$ cat src/rtl/sram_access_ctrl.sv
// sram_access_ctrl
//   Runs one timed asynchronous-SRAM bus cycle per accepted request.
//   Each cycle has a setup phase, an access (strobe) phase and a hold phase,
//   followed by a single DONE cycle that pulses ready. All outputs are
//   registered: the next-state logic also computes the next output values,
//   and those values are clocked into output flops.
//
//   Optional feature: define SRAM_WAIT_EN to add sram_wait_n. With it, the
//   memory can stretch the access phase after WAIT_CYC cycles.
//
// Ports
//   clk, rst         rising-edge clock, synchronous active-high reset
//   addr, wr, cs, rw request: address, write data, valid (level), 1=read
//   rd, ready, busy  read data (held), completion pulse, in-flight flag
//   sram_*           SRAM bus: address, write data and its drive enable,
//                    read data, ce_n/oe_n/we_n strobes, wait_n (optional)
module sram_access_ctrl #(
    parameter int ADDR_W    = 22,
    parameter int DATA_W    = 32,
    parameter int SETUP_CYC = 1,
    parameter int WAIT_CYC  = 2,
    parameter int HOLD_CYC  = 1
) (
    input  logic              clk,
    input  logic              rst,
    input  logic [ADDR_W-1:0] addr,
    input  logic [DATA_W-1:0] wr,
    input  logic              cs,
    input  logic              rw,
    output logic [DATA_W-1:0] rd,
    output logic              ready,
    output logic              busy,
    output logic [ADDR_W-1:0] sram_addr,
    output logic [DATA_W-1:0] sram_dq_o,
    output logic              sram_dq_oe,
    input  logic [DATA_W-1:0] sram_dq_i,
`ifdef SRAM_WAIT_EN
    input  logic              sram_wait_n,
`endif
    output logic              sram_ce_n,
    output logic              sram_oe_n,
    output logic              sram_we_n
);

    localparam int MAXC  = (SETUP_CYC > WAIT_CYC) ?
                           ((SETUP_CYC > HOLD_CYC) ? SETUP_CYC : HOLD_CYC) :
                           ((WAIT_CYC  > HOLD_CYC) ? WAIT_CYC  : HOLD_CYC);
    // Counter only ever holds N-1, so log2(MAXC) bits are enough.
    localparam int CNT_W = (MAXC > 1) ? $clog2(MAXC) : 1;

    typedef enum logic [2:0] {IDLE, SETUP, ACCESS, HOLD, DONE} state_t;

    state_t            state, nstate;
    logic [CNT_W-1:0]  cnt, ncnt;
    logic              rw_lat;
    logic              rw_eff;
    logic              wait_ok;
    logic              n_ce_n, n_oe_n, n_we_n, n_dq_oe, n_ready, n_busy;

`ifdef SRAM_WAIT_EN
    assign wait_ok = sram_wait_n;
`else
    assign wait_ok = 1'b1;
`endif

    // On the accept cycle the latched direction is not yet valid.
    assign rw_eff = (state == IDLE) ? rw : rw_lat;

    always_ff @(posedge clk) begin
        if (rst) begin
            state <= IDLE;
            cnt   <= '0;
        end else begin
            state <= nstate;
            cnt   <= ncnt;
        end
    end

    always_comb begin
        nstate  = state;
        ncnt    = cnt;
        n_ce_n  = 1'b1;
        n_oe_n  = 1'b1;
        n_we_n  = 1'b1;
        n_dq_oe = 1'b0;
        n_ready = 1'b0;
        n_busy  = 1'b1;

        case (state)
            IDLE: begin
                if (cs) begin
                    nstate = SETUP;
                    ncnt   = CNT_W'(SETUP_CYC - 1);
                end
            end
            SETUP: begin
                if (cnt == '0) begin
                    nstate = ACCESS;
                    ncnt   = CNT_W'(WAIT_CYC - 1);
                end else begin
                    ncnt = cnt - CNT_W'(1);
                end
            end
            ACCESS: begin
                // At count 0 a low wait_n holds the strobe in place.
                if (cnt == '0) begin
                    if (wait_ok) begin
                        nstate = HOLD;
                        ncnt   = CNT_W'(HOLD_CYC - 1);
                    end
                end else begin
                    ncnt = cnt - CNT_W'(1);
                end
            end
            HOLD: begin
                if (cnt == '0) nstate = DONE;
                else           ncnt   = cnt - CNT_W'(1);
            end
            DONE:    nstate = IDLE;
            default: nstate = IDLE;
        endcase

        // Output values for the cycle we are about to enter.
        case (nstate)
            IDLE:  n_busy = 1'b0;
            SETUP: begin
                n_ce_n  = 1'b0;
                n_dq_oe = ~rw_eff;
            end
            ACCESS: begin
                n_ce_n  = 1'b0;
                n_oe_n  = ~rw_eff;
                n_we_n  = rw_eff;
                n_dq_oe = ~rw_eff;
            end
            HOLD: begin
                n_ce_n  = 1'b0;
                n_dq_oe = ~rw_eff;
            end
            DONE:    n_ready = 1'b1;
            default: n_busy  = 1'b0;
        endcase
    end

    always_ff @(posedge clk) begin
        if (rst) begin
            rd         <= '0;
            ready      <= 1'b0;
            busy       <= 1'b0;
            sram_addr  <= '0;
            sram_dq_o  <= '0;
            sram_dq_oe <= 1'b0;
            sram_ce_n  <= 1'b1;
            sram_oe_n  <= 1'b1;
            sram_we_n  <= 1'b1;
            rw_lat     <= 1'b1;
        end else begin
            ready      <= n_ready;
            busy       <= n_busy;
            sram_dq_oe <= n_dq_oe;
            sram_ce_n  <= n_ce_n;
            sram_oe_n  <= n_oe_n;
            sram_we_n  <= n_we_n;
            if (state == IDLE && cs) begin
                sram_addr <= addr;
                rw_lat    <= rw;
                if (!rw) sram_dq_o <= wr;
            end
            // Capture on the edge that leaves ACCESS.
            if (state == ACCESS && nstate == HOLD && rw_lat)
                rd <= sram_dq_i;
        end
    end

endmodule

$ cat config.mk
export PLATFORM = asap7
export DESIGN_NAME = sram_access_ctrl
export DESIGN_NICKNAME = d
export VERILOG_FILES = /design/src/rtl/sram_access_ctrl.sv
export SDC_FILE = /design/constraint.sdc
export NUM_CORES = 1
export LEC_CHECK = 0
export BUFFER_PORTS_ARGS = -buffer_cell BUFx4_ASAP7_75t_R
export CAP_MARGIN = 20
export CORE_MARGIN = 1
export CORE_UTILIZATION = 53
export CORNER = TC
export CTS_CLUSTER_SIZE = 8
export DETAILED_ROUTE_END_ITERATION = 6
export GPL_ROUTABILITY_DRIVEN = 0
export GPL_TIMING_DRIVEN = 0
export PLACE_DENSITY = 0.86
export SLEW_MARGIN = 10
export SYNTH_ARGS = -nofsm -noshare
export SYNTH_HDL_FRONTEND = slang
export SYNTH_SLANG_ARGS = --single-unit
$ cat constraint.sdc
# times in ps, capacitances in fF
create_clock -name clk -period 451 [get_ports clk]
set_clock_uncertainty 15 [all_clocks]
set_input_delay 90.2 -clock clk [delete_from_list [all_inputs] [get_ports clk]]
set_output_delay 90.2 -clock clk [all_outputs]
set_load 2 [all_outputs]
### Yosys cells after proc, flatten, opt, wreduce, memory -nomap -nowiden

Cells that the tools add are included.

* register bits after elaboration: 97
* output and inout bits: 92

* add/subtract/negate cells: 1
* equality and inequality tests: 8
* mux-type cells: 13
* bitwise logic cells: 4
* reduce and logical (&&, ||, !) cells: 12

Operator list (count)
* $eq 3x2->1 const B: 4
* $mux 3: 4
* $pmux 3 s4: 1
* $mux 1: 7
* $eq 3x1->1 const B: 2
* $reduce_or 2->1: 3
* $not 1->1: 4
* $reduce_and 2->1: 2
* $reduce_or 4->1: 1
* $eq 3x3->1 const B: 1
* $logic_and 1x1->1: 3
* $logic_not 3->1: 1
* $pmux 1 s3: 1
* $reduce_bool 3->1: 1
* $reduce_or 3->1: 1
* $ne 2x2->1 const B: 1
* $sub 1x1->1 const B: 1

### Depth between registers and ports, before layout

Gate-level depths: netlist of the first run.

* depth after elaboration: 6
* depth in mapped cells: 6

### Worst setup path before layout of the first run

Ideal clock, no wire load.

* path kind: input to register
* start: input port cs
* end: register sram_dq_o[22]
* setup time: 20.1 ps
* data arrival time: 214.9 ps
* required time: 415.9 ps
* path slack: 201.0 ps
* cell stages on the path: 5
* buffers on the path: 2
* cells stage by stage: BUFx2 -> AND2x4 -> NAND2x2 -> BUFx3 -> OA211x2

* cells in the longest elaborated chain, start to end: 2

Ends and longest elaborated chain
* start, declared: line 28 `input logic cs,`
* $logic_and 1x1->1: line 164 `if (state == IDLE && cs) begin`
* $reduce_and 2->1 (no line)
* end signal, assigned: line 167 `if (!rw) sram_dq_o <= wr;`
* end, declared: line 34 `output logic [DATA_W-1:0] sram_dq_o,`

Every way passes these cells.
A chain may end at the register's enable or synchronous reset.

==> results of run 1 <==
-- synth_stat cells (all sizes together) --
master	instances	area [um^2]
OA211	86	10.03
OR3	4	0.3499
DFFHQN	96	27.99
OR4	1	0.1021
AND2	5	0.4957
BUF	33	2.799
AO21	59	5.161
AND3	5	0.4374
OA21	4	0.4082
NAND2	38	3.383
AOI21	2	0.2333
INV	98	4.301
AND4	1	0.1021
-- layer usage --
layer | vias up | wire length, um | track usage
M2 | 2194 | 471 | 0.2285
M6 | 0 | 0 | 0
M7 | - | 0 | 0
M1 | 1800 | - | -
M5 | 0 | 99 | 0.05141
M3 | 335 | 576 | 0.1978
M4 | 100 | 176 | 0.05560
-- state kept, by name (all words and copies together) (netlist names) --
signal      cells
cnt             1
rw_lat          1
sram_ce_n       1
sram_dq_oe      1
rd             32
sram_dq_o      32
sram_we_n       1
busy            1
state           3
sram_oe_n       1
sram_addr      22
-- kinds of logic (layout without fill, tap and decap cells) --
group,Yosys count,count (layout)
simple gates,54,54
flops,96,96
compound gates,151,151
buf+inv,131,327
-- worst max-delay path by stage --
stage,endpoint,startpoint,cells past startpoint
after floorplan,sram_dq_o[22],cs,5
after global placement,sram_dq_o[17],rst,5
after detailed placement,sram_addr[1],rst,5
after CTS,ready,state[2],2
after global routing,ready,state[2],2
final,ready,state[2],2
-- through the flow --
stage          setup slack [ps]  utilization  hold WS, ps  cell area (um^2)
3_5_place_dp              174.0       0.7486        59.25             76.33
6_report                  155.4       0.7656        17.29             78.06
5_1_grt                   144.5       0.7656        11.53             78.06
4_1_cts                   152.5       0.7656        15.56             78.06
2_1_floorplan             201.0            -        52.82             55.80
3_3_place_gp              173.3       0.7486        57.01             76.33
-- placed cells by master (no fill, tap or decap), drive strengths merged --
| master | Yosys | layout |
|---|---|---|
| AND3 | 5 | 5 |
| BUF | 33 | 229 |
| INV | 98 | 98 |
| NAND2 | 38 | 38 |
| AOI21 | 2 | 2 |
| AND2 | 5 | 5 |
| OR3 | 4 | 4 |
| OR4 | 1 | 1 |
| AND4 | 1 | 1 |
| AO21 | 59 | 59 |
| OA211 | 86 | 86 |
| DFFHQN | 96 | 96 |
| OA21 | 4 | 4 |
-- critical path, delay by kind of cell (launching register included) --
kind                   cells  cell delay, ps
buffers and inverters      2              50
DFF                        1              73
-- area by class of cell --
cell class                 count  area [um^2]
buffer                        33        2.799
clock buffer                  16        1.735
fill                         521        23.90
inverter                      98        4.301
multi-input combinational    205        20.70
sequential                    96        27.99
tap                           74        2.158
timing repair buffer         180        18.37
-- power groups by stage --
| stage | Combinational, uW | Sequential (uW) | Clock [uW] |
|---|---|---|---|
| after floorplan | 138 | 324 | 0 |
| after global placement | 218 | 325 | 0 |
| after global routing | 231 | 315 | 154 |
| final | 221 | 313 | 145 |
| after detailed placement | 221 | 325 | 0 |
| after CTS | 222 | 314 | 146 |
==> results.json, run 1 <==
{
  "critPathArrivalTime_ps": 190,
  "worst-endpoint-required_ps": 346,
  "power.density_mw_per_mm2": 8705,
  "tightest_slew_ps": 64.91,
  "route.detailed.drc": 0,
  "critical_r2r_capture": "rd[17]",
  "cap_viol_max_count": 0,
  "worstHoldPathCells": 2,
  "post-dp-hpwl_um": 1051,
  "die_y_um": 12.26,
  "final-instance-count-excl-fill": 702,
  "avgViaCountPerCell": 6.309,
  "synth-seq-area-share": 0.5017,
  "cts_tree": "built",
  "drtAntennaViolNets": 0,
  "ios": 182,
  "hold_viol": 0,
  "power_report.internal_total_uw": 491.2,
  "synth.ff_latch_count": 96,
  "worst_path_largest_cell_delay_ps": 73,
  "tns_ps": 0,
  "flow.area_growth_from_synthesis_pct": 39.90,
  "diode_insertion_count_for_antenna_repair": 0,
  "detailedRoute.firstPassIterationCount": 4,
  "grt_pass1_wl_um": 2087,
  "setup.worst_path.class": "reg -> out",
  "dp.cells": 686,
  "cts.sinks": 96,
  "synth_simple_gate_area_share": 0.08727,
  "synth_adder_area_share": 0,
  "post_route_minimum_period_ps": 295.6,
  "outcome": "finished clean",
  "grt.overflow.total": 0,
  "avgSynthCellArea_um2": 0.1292,
  "clock_tree.htree_level_count": 3,
  "power.ir.vdd_worst_uv": 3627,
  "crit_fanout": 5,
  "r2r-start": "state[0]",
  "postCtsSetupBuffers": 0,
  "hold_class": "in -> reg",
  "netSwitchingFraction": 0.2771,
  "cts_resized": 0,
  "root_buffer_cell": "BUFx2_ASAP7_75t_R",
  "kind_of_capture_point_of_the_worst_setup_path": "output port",
  "cpMaxStageDelayCell": "DFFHQNx1_ASAP7_75t_R",
  "final_net_count": 713,
  "hold-path-endpoint": "cnt",
  "chipWidth_um": 12.26,
  "port_buffers": 180,
  "detailedRoute.firstIterationViolations": 102,
  "wire_per_inst_um": 1.886,
  "pwr-share-clk": 0.214,
  "relSlewSlack": 0.7972,
  "vias_in_the_first_global_route": 4354,
  "floorplan.rows": 37,
  "clock_latency_ps": 67,
  "cts_hold_buffers": 0,
  "synthXorXnorAreaFrac": 0,
  "cp_cell_sequence": "INVx1 -> BUFx4",
  "power_uw": 679.6,
  "reg2reg_depth": 6,
  "initial_utilization": 0.5473,
  "core_um2": 102.0,
  "total_leakage_power_uw": 0.07858,
  "via_count": 4429,
  "compound_gate_fraction_of_synth_area": 0.2838,
  "syn_inst": 432,
  "sequentialPowerShare": 0.461,
  "max_freq_mhz": 3382,
  "unrepaired_setup_endpoints_after_global_routing": "false",
  "slew_viol_final": 0,
  "ctsLongestPathBuffers": 2,
  "switchingPower_uw": 188.3,
  "grt_max_degree": 15,
  "die-area_um2": 150.3,
  "postSynthNetCount": 522,
  "drt-total-wl_um": 1324,
  "hold_path.startpoint": "rst",
  "crit_path_start_kind": "flop",
  "share_of_cells_above_drive_strength_1": 0.5191,
  "rrSetupSlack_ps": 178,
  "power.share.combinational": 0.325,
  "cts_buffers": 9,
  "setup-violations-final": 0,
  "synth_cell_type_count": 18,
  "grt_util_all_layers": 0.1077,
  "synth_area_um2": 55.80,
  "post-route-period-util": 0.6555,
  "synthesis.yosys.warnings": 1,
  "combinational_family_with_the_most_area_after_synthesis": "compound AO/OA/AOI/OAI gates",
  "worst_setup_hold_path_clk_slew_ps": 44
}
Power figures use the tool's default switching activity.
==> inputs of run 2 (changes only) <==
- CORE_UTILIZATION: 53 -> 49
- PLACE_DENSITY: 0.86 -> 0.81
- clock period: 451 -> 300 ps (I/O delays scaled with it)
==> results.json, run 2 (synthesis gave the netlist of run 1 again) <==
{
  "tightest_slew_ps": 66.19,
  "wire_per_inst_um": 1.836,
  "floorplan.rows": 39,
  "wl_m4_um": 163,
  "rrSetupSlack_ps": 38,
  "power.density_mw_per_mm2": 13420,
  "cts_hold_buffers": 1,
  "kind_of_capture_point_of_the_worst_setup_path": "flop",
  "hold-path-endpoint": "cnt",
  "root_buffer_cell": "BUFx4_ASAP7_75t_R",
  "outcome": "finished clean",
  "max_freq_mhz": 3810,
  "hold_viol": 0,
  "routed-wl-m3_um": 567,
  "post_route_minimum_period_ps": 262.4,
  "worst_setup_hold_path_clk_slew_ps": 25,
  "hold_path.startpoint": "rst",
  "ctsLongestPathBuffers": 2,
  "drt-total-wl_um": 1296,
  "ios": 182,
  "detailedRoute.firstPassIterationCount": 4,
  "num-fill-cells": 574,
  "chipWidth_um": 12.67,
  "final_net_count": 714,
  "diode_insertion_count_for_antenna_repair": 0,
  "post-route-period-util": 0.8748,
  "worst-endpoint-required_ps": 337,
  "clock_latency_ps": 64,
  "die_y_um": 12.67,
  "avgViaCountPerCell": 6.306,
  "via_count": 4452,
  "setup-violations-final": 0,
  "power_uw": 1055,
  "setup.worst_path.class": "reg -> reg",
  "reg2reg_depth": 6,
  "final_critical_path_setup_slack_ps": 37.56,
  "critical_r2r_capture": "rd[8]",
  "hold_class": "in -> reg",
  "grt_pass1_wl_um": 2081,
  "total_leakage_power_uw": 0.07928,
  "port_buffers": 180,
  "route.detailed.drc": 0,
  "slew_viol_final": 0,
  "detailedRoute.firstIterationViolations": 99,
  "cts.sinks": 96,
  "power.ir.vdd_worst_uv": 7050,
  "reg_top3": "rd (32), sram_dq_o (32), sram_addr (22)",
  "worstHoldPathCells": 3,
  "drtAntennaViolNets": 0,
  "post-dp-hpwl_um": 1023,
  "cts_buffers": 9,
  "r2r-start": "state[0]",
  "initial_utilization": 0.4981,
  "crit_fanout": 10,
  "tns_ps": 0,
  "share_of_cells_above_drive_strength_1": 0.5191,
  "postCtsSetupBuffers": 0,
  "grt_max_degree": 15,
  "critPathArrivalTime_ps": 299,
  "relSlewSlack": 0.7932,
  "most_common_cell_after_layout_fill_and_taps_aside": "BUFx4_ASAP7_75t_R",
  "placement.setup.worst_slack_ps": 37.95,
  "grt_util_all_layers": 0.09858,
  "cap_viol_max_count": 0,
  "wl_m2_um": 482,
  "grt.overflow.total": 0,
  "clock_tree.htree_level_count": 3,
  "vias_in_the_first_global_route": 4505,
  "hold_slack_ps": 10.09,
  "cts_resized": 0,
  "cts_tree": "built",
  "flow.area_growth_from_synthesis_pct": 40.84,
  "crit_path_start_kind": "flop",
  "layout_common_cells": "BUFx4_ASAP7_75t_R, INVx1_ASAP7_75t_R, DFFHQNx1_ASAP7_75t_R",
  "die-area_um2": 160.6,
  "core_um2": 112.0,
  "unrepaired_setup_endpoints_after_global_routing": "false"
}
run 2: critical path, cell delays in order, from the launching register on:
cell	delay [ps]
DFFHQNx1_ASAP7_75t_R	74
INVx2_ASAP7_75t_R	24
OR4x1_ASAP7_75t_R	44
BUFx6f_ASAP7_75t_R	25
BUFx6f_ASAP7_75t_R	26
NAND2x1_ASAP7_75t_R	12
OA211x2_ASAP7_75t_R	28
run 2: worst max path at each step:
stage                   from      to  slack, ps  depth (start not counted)
floorplan           state[0]  rd[10]         52                          6
global placement    state[0]  rd[12]         40                          6
detailed placement  state[0]  rd[13]         38                          6
CTS                 state[0]  rd[13]         39                          6
global route        state[0]  rd[15]         27                          6
finish              state[0]   rd[8]         38                          6
run 2: report_power, final:
group | internal [uW] | total, uW | leakage [uW] | switching [uW]
combinational | 192 | 331 | 0.0551 | 139
sequential | 450 | 472 | 0.0215 | 22.3
clock | 130 | 251 | 0.00275 | 121
run 2: final cells by class:
| cell class | count | area (um^2) | share of cell area |
|---|---|---|---|
| plain buffers | 33 | 2.799 | 0.03562 |
| inverters | 98 | 4.301 | 0.05473 |
| multi-input cells | 205 | 20.70 | 0.2635 |
| well taps | 78 | 2.274 | 0.02894 |
| flip-flops and latches | 96 | 27.99 | 0.3562 |
| repair buffers | 181 | 18.44 | 0.2347 |
| clock buffers | 15 | 2.070 | 0.02635 |
run 2: routing by layer:
layer  vias to the layer above  global-route usage  share of wire
M1                        1801                   -              -
M2                        2237              0.2101           0.37
M3                         309              0.1797           0.44
M4                         105             0.05620           0.13
M5                           0             0.04309          0.063
M6                           0                   0              0
M7                           -                   0              0
run 2: through the flow:
step | std cells | cell area, um^2 | util
4_1_cts | 706 | 78.59 | 0.7015
2_1_floorplan | 432 | 55.80 | -
3_3_place_gp | 690 | 76.44 | 0.6824
6_report | 706 | 78.59 | 0.7015
5_1_grt | 706 | 78.59 | 0.7015
3_5_place_dp | 690 | 76.44 | 0.6824
==> inputs of run 3 (changes only) <==
- clock period: 300 -> 244 ps (I/O delays scaled with it)
==> results.json, run 3 (synthesis gave the netlist of run 1 again) <==
{
  "outcome": "finished with violations",
  "failed_checks": "negative setup slack",
  "clock_tree.htree_level_count": 3,
  "tightest_slew_ps": 87.69,
  "detailedRoute.firstPassIterationCount": 3,
  "setup-violations-final": 83,
  "share_of_cells_above_drive_strength_1": 0.5370,
  "initial_utilization": 0.4981,
  "most_common_cell_after_layout_fill_and_taps_aside": "BUFx4_ASAP7_75t_R",
  "vias_in_the_first_global_route": 4493,
  "hold_slack_ps": 2.887,
  "flow.area_growth_from_synthesis_pct": 45.02,
  "drt-total-wl_um": 1405,
  "clock_latency_ps": 65,
  "crit_fanout": 7,
  "placement.setup.worst_slack_ps": -18.47,
  "route.detailed.drc": 0,
  "power.density_mw_per_mm2": 15740,
  "final_critical_path_setup_slack_ps": -10.13,
  "reg_top3": "rd (32), sram_dq_o (32), sram_addr (22)",
  "dp.cells": 690,
  "post_route_minimum_period_ps": 254.1,
  "ctsLongestPathBuffers": 2,
  "cts.sinks": 96,
  "cts_buffers": 9,
  "critPathArrivalTime_ps": 299,
  "crit_path_start_kind": "flop",
  "grt_pass1_wl_um": 2163,
  "hold_viol": 0,
  "grt_util_all_layers": 0.1029,
  "final-instance-count-excl-fill": 726,
  "via_count": 4698,
  "num-fill-cells": 571,
  "post-dp-hpwl_um": 1054,
  "post-route-period-util": 1.042,
  "avgViaCountPerCell": 6.471,
  "slew_viol_final": 0,
  "grt.overflow.total": 0,
  "grt_max_degree": 15,
  "die_y_um": 12.67,
  "max_freq_mhz": 3935,
  "worst_setup_hold_path_clk_slew_ps": 31,
  "ios": 182,
  "cap_viol_max_count": 0,
  "power.ir.vdd_worst_uv": 7471,
  "wire_per_inst_um": 1.935,
  "drtAntennaViolNets": 0,
  "utilization": 0.7224,
  "relSlewSlack": 0.7260,
  "die-area_um2": 160.6,
  "port_buffers": 180,
  "cts_tree": "built",
  "kind_of_capture_point_of_the_worst_setup_path": "flop",
  "core_um2": 112.0,
  "setup.worst_path.class": "reg -> reg",
  "chipWidth_um": 12.67,
  "final_net_count": 734,
  "floorplan.rows": 39,
  "hold_class": "in -> reg",
  "power_uw": 1274,
  "unrepaired_setup_endpoints_after_global_routing": "true",
  "total_leakage_power_uw": 0.08403,
  "detailedRoute.firstIterationViolations": 138,
  "root_buffer_cell": "BUFx4_ASAP7_75t_R",
  "worst-endpoint-required_ps": 289,
  "diode_insertion_count_for_antenna_repair": 0,
  "layout_common_cells": "BUFx4_ASAP7_75t_R, INVx1_ASAP7_75t_R, DFFHQNx1_ASAP7_75t_R"
}
==> run 3: cell types whose count changed in the layout (fill, tap and decap cells not counted), sizes merged <==
| cell | previous run | this run |
|---|---|---|
| BUF | 229 | 246 |
| INV | 98 | 100 |
| NAND2 | 38 | 39 |
==> run 3: stage by stage <==
stage	instance area, um^2	TNS [ps]
after floorplan	56.15	-161.2
after global placement	76.79	-898.7
after detailed placement	76.79	-1145
after CTS	80.19	-285.2
after global routing	80.92	-1195
final	80.92	-617.9
==> run 3: area by class of cell <==
class | instances | area [um^2] | share of cell area
flip-flops and latches | 96 | 28.01 | 0.3461
multi-input cells | 206 | 20.91 | 0.2584
repair buffers | 201 | 20.44 | 0.2526
inverters | 98 | 4.301 | 0.05315
plain buffers | 32 | 3.455 | 0.04270
well taps | 78 | 2.274 | 0.02811
clock buffers | 13 | 1.385 | 0.01712
clock inverters | 2 | 0.1458 | 0.001802
==> run 3: final timing paths <==
| path | depth (start not counted) | from | slack [ps] | end |
|---|---|---|---|---|
| setup / recovery | 6 | state[2] | -10 | sram_dq_o[9] |
| hold / removal | 2 | addr[5] | 3 | sram_addr[5] |
| setup reg to reg | 6 | state[2] | -10 | sram_dq_o[9] |
| hold reg to reg | 2 | rw_lat | 53 | sram_oe_n |
==> run 3: worst max-delay path, cell delays in order (launching register included) <==
cell                  delay, ps
DFFHQNx1_ASAP7_75t_R         59
BUFx3_ASAP7_75t_R            22
AND3x1_ASAP7_75t_R           37
AND2x4_ASAP7_75t_R           34
NAND2x2_ASAP7_75t_R          23
BUFx6f_ASAP7_75t_R           28
OA211x2_ASAP7_75t_R          31
==> run 3: layer usage <==
layer / wire (um) / vias up / track usage
M1: - / 1842 / -
M5: 80 / 0 / 0.03777
M3: 638 / 329 / 0.1964
M4: 173 / 97 / 0.05620
M2: 512 / 2430 / 0.2172
M7: 0 / - / 0
M6: 0 / 0 / 0
==> run 3: repair_timing <==
action,CTS,global route
pin swaps,2,5
endpoints found under the hold margin,2,0
hold buffers,2,0
setup buffers,12,2
gates cloned,2,4
endpoints found under the setup margin,84,81
resized for setup,17,9
==> run 3: where the power goes <==
group	internal, uW	switching [uW]
registers	553	25.3
clock network	99.9	149
logic	261	185
total	915	359
